`src/rtl/shared_reg_arbiter_pkg.sv`:
```
// Shared definitions for the shared-register arbiter: state encoding, default widths
// and the round-robin pointer helper.
package shared_reg_pkg;

  localparam int DEF_NUM_REQ = 4;
  localparam int DEF_DATA_W  = 4;

  typedef enum logic {
    ST_IDLE   = 1'b0,
    ST_ACCESS = 1'b1
  } state_t;

  // Index of the requester following idx, wrapping n-1 back to 0.
  function automatic int next_idx(input int idx, input int n);
    return (idx + 1) % n;
  endfunction

endpackage

```
`src/rtl/shared_reg_arbiter_rr_pick.sv`:
```
// Combinational round-robin picker: the first requester at or above ptr wins,
// wrapping past NUM_REQ-1 back to 0.
module rr_pick #(
  parameter int NUM_REQ = 4,
  parameter int IDX_W   = $clog2(NUM_REQ)
) (
  input  logic [NUM_REQ-1:0] req,
  input  logic [IDX_W-1:0]   ptr,
  output logic [IDX_W-1:0]   win,
  output logic               any
);

  // Scan from the farthest offset down, so the closest requester to ptr overwrites last.
  always_comb begin
    win = '0;
    any = 1'b0;
    for (int k = NUM_REQ - 1; k >= 0; k--) begin
      if (req[(int'(ptr) + k) % NUM_REQ]) begin
        win = IDX_W'((int'(ptr) + k) % NUM_REQ);
        any = 1'b1;
      end
    end
  end

endmodule

```
`src/rtl/shared_reg_arbiter.sv`:
```
// Round-robin sequencer for one shared register: grants a single read or write per
// two-cycle slot, so accesses never collide on the same edge.
module shared_reg_arbiter
  import shared_reg_pkg::*;
#(
  parameter int                NUM_REQ   = DEF_NUM_REQ,
  parameter int                DATA_W    = DEF_DATA_W,
  parameter logic [DATA_W-1:0] RESET_VAL = '0,
  localparam int               IDX_W     = $clog2(NUM_REQ)
) (
  input  logic                      clk,
  input  logic                      rst_n,
  input  logic [NUM_REQ-1:0]        req,
  input  logic [NUM_REQ-1:0]        we,
  input  logic [NUM_REQ*DATA_W-1:0] wdata,
  output logic [NUM_REQ-1:0]        gnt,
  output logic                      rvalid,
  output logic [DATA_W-1:0]         rdata,
  output logic [IDX_W-1:0]          rid,
  output logic [DATA_W-1:0]         shared_q,
  output logic                      busy
);

  state_t             state_q, state_d;
  logic [IDX_W-1:0]   ptr_q;
  logic [IDX_W-1:0]   win_q;
  logic               we_q;
  logic [DATA_W-1:0]  wdata_q;

  logic [IDX_W-1:0]   pick_win;
  logic               pick_any;
  logic [DATA_W-1:0]  sel_wdata;

  rr_pick #(
    .NUM_REQ (NUM_REQ),
    .IDX_W   (IDX_W)
  ) u_rr_pick (
    .req (req),
    .ptr (ptr_q),
    .win (pick_win),
    .any (pick_any)
  );

  assign sel_wdata = wdata[int'(pick_win)*DATA_W +: DATA_W];

  always_ff @(posedge clk or negedge rst_n) begin
    if (!rst_n) state_q <= ST_IDLE;
    else        state_q <= state_d;
  end

  always_comb begin
    state_d = state_q;
    case (state_q)
      ST_IDLE:   if (pick_any) state_d = ST_ACCESS;
      ST_ACCESS: state_d = ST_IDLE;
      default:   state_d = ST_IDLE;
    endcase
  end

  // The winner's we/wdata are frozen at the selecting edge; anything the requester
  // does while the access is in flight has no effect on it.
  always_ff @(posedge clk or negedge rst_n) begin
    if (!rst_n) begin
      gnt      <= '0;
      rvalid   <= 1'b0;
      rdata    <= '0;
      rid      <= '0;
      shared_q <= RESET_VAL;
      ptr_q    <= '0;
      win_q    <= '0;
      we_q     <= 1'b0;
      wdata_q  <= '0;
    end else begin
      gnt    <= '0;
      rvalid <= 1'b0;
      case (state_q)
        ST_IDLE: begin
          if (pick_any) begin
            win_q   <= pick_win;
            we_q    <= we[pick_win];
            wdata_q <= sel_wdata;
            gnt     <= NUM_REQ'(1) << pick_win;
          end
        end
        ST_ACCESS: begin
          if (we_q) begin
            shared_q <= wdata_q;
          end else begin
            rdata  <= shared_q;
            rid    <= win_q;
            rvalid <= 1'b1;
          end
          ptr_q <= IDX_W'(next_idx(int'(win_q), NUM_REQ));
        end
        default: ;
      endcase
    end
  end

  assign busy = (state_q == ST_ACCESS);

endmodule
```
`config.mk`:
```
export PLATFORM = ihp-sg13g2
export DESIGN_NAME = shared_reg_arbiter
export DESIGN_NICKNAME = d
export VERILOG_FILES = /design/src/rtl/shared_reg_arbiter_pkg.sv /design/src/rtl/shared_reg_arbiter_rr_pick.sv /design/src/rtl/shared_reg_arbiter.sv
export SDC_FILE = /design/constraint.sdc
export NUM_CORES = 1
export LEC_CHECK = 0
export BUFFER_PORTS_ARGS = -buffer_cell sg13g2_buf_2
export CAP_MARGIN = 20
export CORE_MARGIN = 22
export CORE_UTILIZATION = 30
export DETAILED_ROUTE_END_ITERATION = 16
export PLACE_DENSITY = 0.61
export SLEW_MARGIN = 20
export SYNTH_ARGS = -nofsm -noshare
export SYNTH_HDL_FRONTEND = slang
export SYNTH_SLANG_ARGS = --single-unit
```
`constraint.sdc`:
```
create_clock -name clk -period 1.15 [get_ports clk]
set_clock_uncertainty 0.05 [all_clocks]
set_input_delay 0.345 -clock clk [delete_from_list [all_inputs] [get_ports clk]]
set_output_delay 0.345 -clock clk [all_outputs]
set_load 0.1 [all_outputs]
```
### Yosys cells after proc, flatten, opt, wreduce, memory -nomap -nowiden

Cells that the tools add are included.

| storage, ports and cells | value |
|---|---|
| word-level logic and storage cells | 59 |
| bits in registers | 25 |
| bits in writable memories | 0 |
| ROM bits | 0 |
| bits of input ports | 26 |
| bits in latches | 0 |
| memories kept | 0 |

| operators by class | value |
|---|---|
| div/mod/pow operators | 0 |
| bitwise operators | 5 |
| reduce and logical (&&, ||, !) cells | 6 |
| mux-type cells | 27 |
| $mul | 0 |
| add/sub/neg operators | 4 |
| order comparisons | 5 |
| equality and inequality tests | 0 |
| shift operators | 2 |

Operators with widths:

| cell | count |
|---|---|
| 16-bit by 5-bit variable part select with 4-bit output | 1 |
| 1-bit two-way mux | 15 |
| 3-bit by 4-bit < comparator with 1-bit output, second input constant | 3 |
| 1-bit binary-select mux with 2-bit select | 5 |
| 2-bit two-way mux | 4 |
| 4-bit two-way mux | 2 |
| 2-bit by 3-bit < comparator with 1-bit output, second input constant | 2 |
| 2-bit AND reduction | 3 |
| 2-bit OR reduction | 3 |
| 2-bit by 1-bit adder with 2-bit output, second input constant | 2 |
| 2-bit adder, second input constant | 2 |
| 1-bit by 2-bit left shift with 4-bit output, first input constant | 1 |
| 1-bit bitwise AND, first input constant | 3 |
| 1-bit NOT | 2 |
| 1-bit case mux with 2 select lines | 1 |

### Longest topological paths before layout

Gate-level depths: netlist of the first run.

| depth | value |
|---|---|
| word-level depth | 13 |
| gate-level depth with buffers | 8 |
| depth with buffers taken out | 6 |

### Modules after synthesis

From an unflattened synthesis of the first run, not the netlist that was laid out.

| unflattened totals | value |
|---|---|
| cell total of the unflattened synthesis | 80 |
| area total of the unflattened synthesis | 2,108.3 um^2 |

By module, submodules not included:

| module | cells an instance | times used | area each (um^2) |
|---|---|---|---|
| shared_reg_arbiter | 67 | 1 | 1,974.1 |
| rr_pick | 13 | 1 | 134.3 |

### Worst setup path before layout of the first run

No wires, ideal clock.

| path | value |
|---|---|
| kind | flip-flop to flip-flop |
| start | reg state_q, in the netlist busy |
| end | reg wdata_q[0] |
| setup time | 0.121 ns |
| stages on the path, launching flop included | 7 |
| setup slack | -0.107 ns |
| data required time | 0.979 ns |
| arrival time | 1.085 ns |
| cell sequence | dfrbpq_1 buf_1 inv_1 nand4_1 buf_1 a21oi_1 or3_1 |

| between the ends | value |
|---|---|
| cells in the longest elaborated chain, start to end | 2 |

Ends and longest elaborated chain:

| element | RTL line | text |
|---|---|---|
| start: declaration | shared_reg_arbiter.sv:24 | `state_t state_q, state_d;` |
| start signal: assignment | shared_reg_arbiter.sv:48 | `else state_q <= state_d;` |
| 1-bit NOT | n/a |  |
| 2-bit AND reduction (no line) | n/a |  |
| end signal: assignment | shared_reg_arbiter.sv:81 | `wdata_q <= sel_wdata;` |
| end: declaration | shared_reg_arbiter.sv:28 | `logic [DATA_W-1:0] wdata_q;` |

Every way passes these cells.
A chain may end at the register's enable or synchronous reset.

### Final worst setup path of the first run

| path | value |
|---|---|
| start | in req[2] |
| end | reg wdata_q[2] |

| between the ends | value |
|---|---|
| cells in the longest elaborated chain, start to end | 8 |

Ends and longest elaborated chain:

| element | RTL line | text |
|---|---|---|
| start: declaration | shared_reg_arbiter.sv:13 | `input logic [NUM_REQ-1:0] req,` |
| 1-bit binary-select mux with 2-bit select | shared_reg_arbiter_rr_pick.sv:18 | `if (req[(int'(ptr) + k) % NUM_REQ]) begin` |
| 1-bit two-way mux (not written as such) (2 in a row) | shared_reg_arbiter_rr_pick.sv:18 |  |
| 2-bit two-way mux or 1-bit two-way mux (tied branches) (4 in a row) | shared_reg_arbiter_rr_pick.sv:18 |  |
| 16-bit by 5-bit variable part select with 4-bit output or 2-bit AND reduction (tied branches) | n/a |  |

Several ways; a longest one is shown, not always the timed one. The select of a mux whose other input is x is not followed.

==> results of run 1 <==
worst max path at each step:
stage                                   endpoint  slack (ns)  cells after the start
after global placement    wdata_q[1]$_DFFE_PN0P_       -0.19                      8
after detailed placement        we_q$_DFFE_PN0P_       -0.21                      8
after floorplan           wdata_q[1]$_DFFE_PN0P_       -0.04                      6
after global routing      wdata_q[0]$_DFFE_PN0P_       -0.06                      8
final                     wdata_q[2]$_DFFE_PN0P_       -0.03                      9
after CTS                       we_q$_DFFE_PN0P_      0.0002                      8
placed cells by master (no fill, tap or decap):
| master | instances |
|---|---|
| sg13g2_nor2b_2 | 2 |
| sg13g2_buf_16 | 1 |
| sg13g2_dfrbpq_2 | 3 |
| sg13g2_buf_8 | 6 |
| sg13g2_o21ai_1 | 15 |
| sg13g2_dfrbpq_1 | 22 |
| sg13g2_nor2b_1 | 3 |
| sg13g2_nand2b_1 | 1 |
| sg13g2_nor3_1 | 4 |
| sg13g2_mux2_1 | 10 |
| sg13g2_and2_1 | 6 |
| sg13g2_nand4_1 | 1 |
| sg13g2_nor2_1 | 4 |
| sg13g2_inv_1 | 9 |
| sg13g2_or2_1 | 3 |
| sg13g2_buf_1 | 20 |
| sg13g2_a21oi_2 | 1 |
| sg13g2_nand3b_1 | 10 |
| sg13g2_buf_2 | 45 |
| sg13g2_a21oi_1 | 7 |
| sg13g2_or3_1 | 5 |
| sg13g2_or2_2 | 1 |
| sg13g2_buf_4 | 7 |
| sg13g2_xnor2_1 | 1 |
| sg13g2_nand2_1 | 4 |
| sg13g2_a221oi_1 | 6 |
| sg13g2_nor2_2 | 1 |
layer usage:
metal | share of wire [%] | track usage, % | vias up
Metal1 | - | - | 605
Metal4 | 0.83 | 0 | 0
Metal3 | 46 | 6.56 | 10
Metal5 | 0 | 0 | -
Metal2 | 53 | 9.29 | 479
sequential cells by signal, indices dropped and copies added (netlist names):
| register | flops |
|---|---|
| rdata | 4 |
| rvalid | 1 |
| busy | 1 |
| wdata_q | 4 |
| we_q | 1 |
| gnt | 4 |
| ptr_q | 2 |
| win_q | 2 |
| shared_q | 4 |
| rid | 2 |
worst max-delay path, cell delays in order:
cell and delay (ns):
sg13g2_buf_16 0.06, sg13g2_nor2b_2 0.08, sg13g2_a221oi_1 0.15, sg13g2_buf_4 0.15, sg13g2_buf_1 0.08, sg13g2_buf_1 0.07, sg13g2_nand3b_1 0.07, sg13g2_a221oi_1 0.07
sg13g2_or3_1 0.14
final cells by class:
cell class | instances | area share [%]
multi-input combinational | 85 | 31.1
timing repair buffer | 74 | 25.0
inverter | 6 | 1.06
clock buffer | 5 | 2.36
sequential | 25 | 40.0
clock inverter | 3 | 0.530
through the flow:
stage,area [um2],cells
2_1_floorplan,2280,125
3_3_place_gp,2830,182
3_5_place_dp,2830,182
4_1_cts,2930,191
5_1_grt,3080,198
6_report,3080,198
power groups by stage:
stage,combinational (uW),clock (uW),sequential (uW)
finish,1840,348,1840
global route,1950,389,1880
CTS,1760,359,1840
detailed placement,1750,0,1850
global placement,1730,0,1840
floorplan,571,0,2570
logic make-up after synthesis:
group           share of synthesized area (%)
buf+inv                                  4.70
flops                                    53.7
compound gates                           13.0
mux                                      7.96
simple gates                             20.0
xor+xnor                                0.637
timing repair:
action | CTS | global route
gates resized for setup | 0 | 10
pin swaps | 0 | 5
setup buffers | 1 | 7
hold endpoints to repair | 0 | 0
endpoints found under the setup margin | 1 | 7
==> metrics.md, run 1 <==
| Metric | Value |
|---|---|
| Data required time at the worst endpoint | ~1.2 ns |
| Number of ports placed on the die boundary | 42 |
| Detailed-route wire length per cell | 24.8 um |
| Number of hold-repair buffers added at the cts stage | 0 |
| Violated checks | negative setup slack |
| FMAX | about 850 MHz |
| Int Pwr | roughly 2500 uW |
| Vias per cell | between 5 and 6 |
| Largest net degree at the start of global routing | 9 |
| Final cycle utilization of the critical path | 102% |
| Post-layout min period | 1.18 ns |
| # Taps | 0 |
| Final wirelength | 4910 um |
| Static Leak | 0.274 uW |
| Multi-input combinational cell area | 958 um2 |
| Growth of design area from synthesis to finish | 35.1% |
| Total number of vias | 1094 |
| Net switching component of the power | 1510 uW |
| Critical R2R Capture | wdata_q[2]$_DFFE_PN0P_ |
| Fillers | 464 |
| Setup repair after global routing missed its margin | true |
| Total number of yosys warnings | 1 |
| Setup slack, reg-to-reg | roughly 0.01 ns |
| Number of I/O port buffers | around 40 |
| Placer's final routability congestion estimate | 0.569 |
| Count of max-cap constraint violations | 0 |
| Util after Layout | 42.6% |
| Number of cells on the worst reg-to-reg path | 8 |
| Result of the run | finished, violations left |
| Type of the tightest min-delay check | reg -> reg |
| Starting density of the core | approximately a third |
| Pre-CTS setup slack | -0.206 ns |
| Fraction of final layout cells sized beyond drive strength 1 | between 30 and 40% |
| Part of the total power dissipated in sequential elements | 45.7% |
| Violation count after the first detailed-routing iteration | 39 |
| Area taken by flip-flops and latches | between 1000 and 1500 um2 |
| Post-route antenna net violation count | 0 |
| Die Width | 131 um |
| Row count | 22 |
| Startpoint of the lowest-slack register-to-register path | ptr_q[0]$_DFFE_PN0P_ |
| Launching instance or port of the critical path | req[2] |
| Detail Route Metal3 WL | ~2300 um |
| Power after layout | 4030 uW |
| Number of max-slew violations in the final report | 0 |
| Max-fanout violation count | 0 |
| CTS Buffer Depth | 2 |
| CTS tree | built |
| Clock Pin Slew Worst Setup and Hold Paths | 0.05 ns |
| Clk network pwr share | 8.6% |
| Type of element capturing the critical path | flop |
| Worst Setup Slack, final | -0.0266 ns |
| Cell accounting for the most synthesized area | sg13g2_dfrbpq_1 |
| Final antenna diode count | 0 |
| Number of levels the H-tree was split into | 2 |
| Number of antenna violations at the first check in global routing | 0 |
| Setup TNS | -0.0266 ns |
| GR Overflow Total | 0 |
| Share of the synthesized area in the top cell type | 53.7% |
| Commonest cells post-synth | sg13g2_dfrbpq_1 (25), sg13g2_o21ai_1 (15), sg13g2_mux2_1 (10), sg13g2_nand3b_1 (10), sg13g2_a21oi_1 (8) |
| Max_slew headroom | 91.3% |
| Setup violators final | 1 |
| CORE AREA | 7220 um2 |
| Combinational power share | 45.6% |
| DR WL Metal4 | ~41 um |
| Clock net sink count | 25 |
| Number of buffers added by the clock tree synthesis step | 5 |
| Yosys reg bits | 25 |
| Critical setup path kind | in -> reg |
| Most frequently used cell type in the post-synthesis netlist | sg13g2_dfrbpq_1 |
| Synth Net Count | 151 |
| Mean cell area of the mapped netlist | 18.2 um2 |
| DIE AREA | 17200 um2 |
| Worst Min Path Start | win_q[1]$_DFFE_PN0P_ |
| Worst endpoint data arrival time | 1.21 ns |
| Setup crit start kind | input pin |
| Hold violation total from the final report | 0 |
| Endpoint of the worst hold-timing path | win_q[1]$_DFFE_PN0P_ |
| Die outline height | approximately 130 um |
| Instance count of the mapped netlist | 125 |
| Post-route DRC violation count | 0 |
| Final-stage net count | 223 |
| Portion of the post-synthesis area used by sequential elements | a little over half |
| Worst Hold Path Cells | 2 |
| Sw frac | roughly 37% |
| First-pass GRT wire length | 7600 um |
| Most common flop cell mapped by yosys | sg13g2_dfrbpq_1 |
| Total track usage | 3.88% |
| Transition time of the tightest slew-check pin | 0.219 ns |
| Power density over the cells | 1310 nW/um2 |
| Detailed-placement wirelength estimate | 4090 um |
| Peak VDD IR | 0.0161 V |
| Via count of the first global-routing pass | 1193 |
| Wire length on Metal2 | 2600 um |
| Highest fanout seen on the critical path | 7 |
| Clock root buffer | sg13g2_buf_4 |
| Largest cells by area after synthesis | sg13g2_dfrbpq_1 (54%), sg13g2_mux2_1 (8.0%), sg13g2_o21ai_1 (6.0%), sg13g2_nand3b_1 (5.6%), sg13g2_a221oi_1 (3.8%) |
| Insertion delay of the later-clocked pin in the worst-skew pair | 0.19 ns |
| Number of different library cells in the post-synthesis netlist | 21 |
| Drt first pass iters | 4 |
| Synthesized cell area | 2280 um2 |
| Hold WS | 0.265 ns |
No activity file was read; power rests on OpenSTA's default activity.
==> inputs of run 2 (changes only) <==
--- a/constraint.sdc
+++ b/constraint.sdc
@@ -4,2 +4,2 @@
 set_output_delay 0.345 -clock clk [all_outputs]
-set_load 0.1 [all_outputs]
+set_load 0.05 [all_outputs]
==> run 2 against run 1 <==
  * The flow still finishes with violations (negative setup slack)
  * Cell area is 1.2% lower
  * Register-to-register slack about the same
  * Combinational power down 22%
  * Highest routed layer unchanged
==> metrics.md, run 2 (same netlist as run 1, synthesis figures left out) <==
| Metric | Value |
|---|---|
| Result of the run | finished, violations left |
| Violated checks | negative setup slack |
| Vias per cell | 5.89 |
| Post-route antenna net violation count | 0 |
| Max_slew headroom | 92.7% |
| Post-route DRC violation count | 0 |
| Die outline height | 131 um |
| Detailed-placement wirelength estimate | 4100 um |
| Critical R2R Capture | wdata_q[1]$_DFFE_PN0P_ |
| Part of the total power dissipated in sequential elements | 50.6% |
| Worst endpoint data arrival time | 1.19 ns |
| Worst Setup Slack, final | -0.0155 ns |
| CORE AREA | 7220 um2 |
| Endpoint of the worst hold-timing path | win_q[1]$_DFFE_PN0P_ |
| Number of cells on the worst reg-to-reg path | 7 |
| DR WL Metal4 | 61 um |
| Post-layout min period | 1.17 ns |
| Final-stage net count | 220 |
| Combinational power share | 39.8% |
| Startpoint of the lowest-slack register-to-register path | ptr_q[0]$_DFFE_PN0P_ |
| Power density over the cells | ~1200 nW/um2 |
| Insertion delay of the later-clocked pin in the worst-skew pair | roughly 0.19 ns |
| Detailed-route wire length per cell | approximately 26 um |
| Post-place instance area | 2860 um2 |
| First-pass GRT wire length | between 7000 and 8000 um |
| Placer's final routability congestion estimate | 0.573 |
| Fillers | 462 |
| Type of the tightest min-delay check | reg -> reg |
| Hold violation total from the final report | 0 |
| Int Pwr | 2500 uW |
| Number of ports placed on the die boundary | 42 |
| Highest fanout seen on the critical path | 7 |
| Clk network pwr share | under 10% |
| Number of I/O port buffers | 41 |
| Sw frac | between 30 and 40% |
| Setup crit start kind | input pin |
| Count of max-cap constraint violations | 0 |
| Pre-CTS setup slack | -0.237 ns |
| Clock root buffer | sg13g2_buf_4 |
| Final antenna diode count | 0 |
| Data required time at the worst endpoint | 1.17 ns |
| Max-fanout violation count | 0 |
| Worst Min Path Start | win_q[1]$_DFFE_PN0P_ |
| Clock net sink count | 25 |
| Peak VDD IR | between 0.004 and 0.005 V |
| Net switching component of the power | 1110 uW |
| Type of element capturing the critical path | flop |
| Number of max-slew violations in the final report | 0 |
| Number of levels the H-tree was split into | 2 |
| Die Width | 131 um |
| Setup repair after global routing missed its margin | true |
| GR Overflow Total | 0 |
| CTS Buffer Depth | 2 |
| # Taps | 0 |
| Starting density of the core | 31.5% |
| Critical setup path kind | in -> reg |
| Fraction of final layout cells sized beyond drive strength 1 | 33.8% |
| Total track usage | 3.91% |
| Setup violators final | 5 |
| Transition time of the tightest slew-check pin | 0.182 ns |
| CTS tree | built |
| Most common cell after layout, fill and taps aside | sg13g2_buf_2 |
| Setup slack, reg-to-reg | 0.01 ns |
| Final cycle utilization of the critical path | 101% |
| Final wirelength | 5000 um |
| Growth of design area from synthesis to finish | 33.5% |
| Static Leak | 0.278 uW |
| Violation count after the first detailed-routing iteration | 45 |
| Detail Route Metal3 WL | 2330 um |
| FMAX | 858 MHz |
| Worst Hold Path Cells | 2 |
| Most frequent cells in the layout | sg13g2_buf_2 (47), sg13g2_dfrbpq_1 (25), sg13g2_o21ai_1 (15), sg13g2_buf_1 (15) |
| Drt first pass iters | 4 |
| Row count | 22 |
| Number of buffers added by the clock tree synthesis step | 5 |
| Final cell area excluding filler cells | 3040 um2 |
| Clock Pin Slew Worst Setup and Hold Paths | 0.05 ns |
| Largest net degree at the start of global routing | 9 |
| Total number of vias | 1148 |
| Wire length on Metal2 | 2610 um |
| Via count of the first global-routing pass | 1153 |
| DIE AREA | 17200 um2 |
| Number of antenna violations at the first check in global routing | 0 |
==> run 2: changes by cell type in the layout (fill, tap and decap cells not counted), moves of 2 or more <==
cell	change
sg13g2_dfrbpq_2	-3
sg13g2_buf_2	+2
sg13g2_dfrbpq_1	+3
sg13g2_buf_1	-5
==> run 2: how the worst max path moves through the flow <==
stage,from,endpoint,slack (ns)
after global routing,req[2],wdata_q[0]$_DFFE_PN0P_,-0.06
after floorplan,req[2],wdata_q[1]$_DFFE_PN0P_,-0.04
after CTS,req[2],wdata_q[2]$_DFFE_PN0P_,-0.02
final,req[2],wdata_q[1]$_DFFE_PN0P_,-0.02
after global placement,req[2],we_q$_DFFE_PN0P_,-0.19
after detailed placement,req[2],we_q$_DFFE_PN0P_,-0.24
==> run 2: final cells by class <==
| class | count | area [um2] | area share [%] |
|---|---|---|---|
| Multi-Input combinational cell | 85 | 954 | 31.4 |
| Clock inverter | 3 | 16.3 | 0.537 |
| Inverter | 6 | 32.7 | 1.07 |
| Clock buffer | 5 | 72.6 | 2.39 |
| Timing Repair Buffer | 71 | 742 | 24.4 |
| Sequential cell | 25 | 1220 | 40.3 |
==> run 2: metal layers <==
| layer | share of wire (%) | up-vias | global-route usage (%) |
|---|---|---|---|
| Metal2 | 52 | 528 | 9.69 |
| Metal1 | - | 603 | - |
| Metal3 | 47 | 17 | 6.33 |
| Metal4 | 1.2 | 0 | 0 |
| Metal5 | 0 | - | 0 |
==> run 2: repair_timing <==
action,4_1_cts,5_1_grt
setup buffers,3,0
gates cloned,0,0
pin swaps,3,4
hold buffers,0,0
gates resized for setup,5,4
endpoints found under the setup margin,5,6
==> run 2: worst max-delay path: stages <==
cell	delay, ns
sg13g2_buf_16	0.06
sg13g2_nor2b_2	0.08
sg13g2_a221oi_1	0.14
sg13g2_buf_2	0.16
sg13g2_buf_1	0.10
sg13g2_o21ai_1	0.07
sg13g2_a221oi_1	0.14
sg13g2_or3_1	0.10
==> run 2: per-stage QoR <==
step | power, uW | utilization [%] | hold slack (ns) | setup TNS [ns] | instances
6_report | 3610 | 42.1 | 0.258 | -0.0434 | 195
5_1_grt | 3770 | 42.1 | 0.278 | -0.278 | 195
4_1_cts | 3630 | 41.9 | 0.262 | -0.0244 | 195
3_5_place_dp | 3260 | 39.7 | 0.249 | -1.75 | 184
3_3_place_gp | 3220 | 39.7 | 0.252 | -1.32 | 184
2_1_floorplan | 2750 | - | 0.230 | -0.200 | 125
==> run 2: power by group through the flow <==
stage / registers (uW) / clock network (uW) / logic (uW)
finish: 1830 / 345 / 1440
global route: 1860 / 382 / 1530
CTS: 1840 / 354 / 1430
detailed placement: 1850 / 0 / 1410
global placement: 1840 / 0 / 1380
floorplan: 2180 / 0 / 569
==> inputs of run 3 (changes only) <==
CORE_UTILIZATION = 46   (was 30)
PLACE_DENSITY = 0.84   (was 0.61)
==> run 3 against run 2 <==
  * The run still ends with negative setup slack unresolved
  * Clock-buffer cell count unchanged
  * Global-route usage increased by 1.6 points
  * Cell area down 2.4%
  * Cell count rose by 1.5%
  * Register-to-register slack about the same
  * Flip-flop and latch count is the same
  * Critical path type unchanged
  * Largest power group unchanged
==> metrics.md, run 3 (same netlist as run 1, synthesis figures left out) <==
| Metric | Value |
|---|---|
| Result of the run | finished, violations left |
| Violated checks | negative setup slack |
| Max_slew headroom | 92.3% |
| CTS tree | built |
| CTS Buffer Depth | 2 |
| Vias per cell | 5.92 |
| Peak VDD IR | around 0.0075 V |
| Area taken by flip-flops and latches | 1230 um2 |
| Hold violation total from the final report | 0 |
| Fillers | roughly 260 |
| GR Overflow Total | 0 |
| Final cycle utilization of the critical path | 102% |
| Die outline height | 114 um |
| Clock Pin Slew Worst Setup and Hold Paths | about 0.040 ns |
| Insertion delay of the later-clocked pin in the worst-skew pair | 0.20 ns |
| Starting density of the core | 47.8% |
| Number of max-slew violations in the final report | 0 |
| Critical R2R Capture | wdata_q[0]$_DFFE_PN0P_ |
| Via count of the first global-routing pass | around 1200 |
| Number of cells on the worst reg-to-reg path | 7 |
| Number of buffers added by the clock tree synthesis step | 5 |
| CORE AREA | 4770 um2 |
| Highest fanout seen on the critical path | 6 |
| Data required time at the worst endpoint | approximately 1.2 ns |
| Detailed-route wire length per cell | 25.0 um |
| Worst endpoint data arrival time | 1.21 ns |
| # Taps | 0 |
| Worst Setup Slack, final | -0.0250 ns |
| Growth of design area from synthesis to finish | 30.3% |
| Detailed-placement wirelength estimate | 3970 um |
| Startpoint of the lowest-slack register-to-register path | ptr_q[0]$_DFFE_PN0P_ |
| Die Width | 114 um |
| Cell count after placement | 185 |
| FMAX | around 850 MHz |
| Largest net degree at the start of global routing | 9 |
| Post-layout min period | ~1.2 ns |
| Power density over the cells | 1200 nW/um2 |
| Post-route antenna net violation count | 0 |
| Critical setup path kind | in -> reg |
| Critical path's most frequent cell | sg13g2_buf_2 |
| Row count | 18 |
| Most common cell after layout, fill and taps aside | sg13g2_buf_2 |
| Sequence of cells on the critical path | buf_2 > nor2b_2 > o21ai_1 > buf_2 > nand3b_1 > a221oi_1 > or3_1 |
| Final antenna diode count | 0 |
| Count of placed standard cells in the final layout, fillers left out | 198 |
| Slowest library cell on the worst path | sg13g2_a221oi_1 |
| CP bufs+invs | 2 |
| Type of element capturing the critical path | flop |
| Power after layout | 3570 uW |
| Setup violators final | 3 |
| Type of the tightest min-delay check | reg -> reg |
| Fraction of final layout cells sized beyond drive strength 1 | 33.3% |
| Number of hold-repair buffers added at the cts stage | 0 |
| Most frequent cells in the layout | sg13g2_buf_2 (49), sg13g2_dfrbpq_1 (23), sg13g2_buf_1 (21) |
| Final-stage net count | 223 |
| Drt first pass iters | 4 |
| Number of I/O port buffers | 41 |
| Final wirelength | 4960 um |
| Max-fanout violation count | 0 |
| WP depth | 7 |
| DIE AREA | 13100 um2 |
| Transition time of the tightest slew-check pin | 0.193 ns |
| Launching instance or port of the critical path | req[0] |
| Setup repair after global routing missed its margin | true |
| Total number of vias | 1172 |
| Clock root buffer | sg13g2_buf_4 |
| Violation count after the first detailed-routing iteration | 62 |
| Post-route DRC violation count | 0 |
| Placer's final routability congestion estimate | 0.583 |
| Setup crit start kind | input pin |
| Multi-input combinational cell area | 954 um2 |
| Total track usage | 5.50% |
| First-pass GRT wire length | 7600 um |
| Worst setup endpoint | wdata_q[0]$_DFFE_PN0P_ |
| Static Leak | 0.128 uW |
| Critical path's largest stage delay | 0.18 ns |
| Setup slack, reg-to-reg | 0.01 ns |
| Number of levels the H-tree was split into | 2 |
| Number of ports placed on the die boundary | 42 |
| Category of cells accounting for the largest share of critical-path delay | compound AO/OA/AOI/OAI gates |
| Clock net sink count | 25 |
| Number of antenna violations at the first check in global routing | 0 |
| Count of max-cap constraint violations | 0 |
[run 3: cell count changes in the layout (fill, tap and decap cells not counted)]
cell             change
sg13g2_dfrbpq_2      +2
sg13g2_buf_2         +2
sg13g2_buf_1         +6
sg13g2_inv_1         -1
sg13g2_dfrbpq_1      -2
sg13g2_buf_8         -4
sg13g2_inv_2         +1
sg13g2_buf_16        -1
[run 3: report_power, final]
| part | switching (uW) | internal (uW) |
|---|---|---|
| Clock | 180 | 168 |
| Combinational | 796 | 581 |
| Sequential | 148 | 1700 |
| Total | 1120 | 2450 |
[run 3: worst min-delay path by stage]
stage	start	cells past startpoint	to	slack, ns
after global placement	win_q[1]$_DFFE_PN0P_	2	win_q[1]$_DFFE_PN0P_	0.25
after detailed placement	win_q[1]$_DFFE_PN0P_	2	win_q[1]$_DFFE_PN0P_	0.25
final	wdata_q[0]$_DFFE_PN0P_	1	shared_q[0]$_DFFE_PN0P_	0.27
after floorplan	win_q[1]$_DFFE_PN0P_	2	win_q[1]$_DFFE_PN0P_	0.23
after global routing	wdata_q[0]$_DFFE_PN0P_	1	shared_q[0]$_DFFE_PN0P_	0.28
after CTS	wdata_q[1]$_DFFE_PN0P_	1	shared_q[1]$_DFFE_PN0P_	0.27
[run 3: final cells by class]
cell class	count	share of cell area, %
flip-flops and latches	25	41.4
multi-input cells	85	32.1
repair buffers	74	22.4
clock buffers	5	2.44
clock inverters	3	0.550
inverters	6	1.16
[run 3: per-stage QoR]
step | TNS (ns) | setup WS (ns) | utilization (%) | area [um2] | hold slack, ns
after CTS | 0 | 0.00338 | 61.2 | 2920 | 0.266
after detailed placement | -1.59 | -0.214 | 58.8 | 2810 | 0.254
after global placement | -1.10 | -0.159 | 58.8 | 2810 | 0.251
after global routing | -0.228 | -0.0579 | 62.3 | 2970 | 0.279
final | -0.0392 | -0.0250 | 62.3 | 2970 | 0.266
after floorplan | -0.200 | -0.0401 | - | 2280 | 0.230
[run 3: what timing repair did]
action                                  in CTS  in global routing
setup buffers                                3                  2
pin swaps                                    2                  3
endpoints found under the setup margin       4                  7
gates resized for setup                      2                 10
[run 3: metal layers]
metal | wire length, um | GRT usage [%] | share of wire (%)
Metal2 | 2470 | 14.1 | 50
Metal3 | 2340 | 8.60 | 47
Metal4 | 152 | 0 | 3.1
Metal5 | 0 | 0 | 0
[run 3: worst register-to-register path, stage by stage (launching register included)]
cell and delay [ns]:
sg13g2_dfrbpq_2 0.23, sg13g2_inv_2 0.03, sg13g2_a221oi_1 0.14, sg13g2_buf_2 0.15, sg13g2_buf_2 0.09, sg13g2_o21ai_1 0.06
sg13g2_a221oi_1 0.16, sg13g2_or3_1 0.11
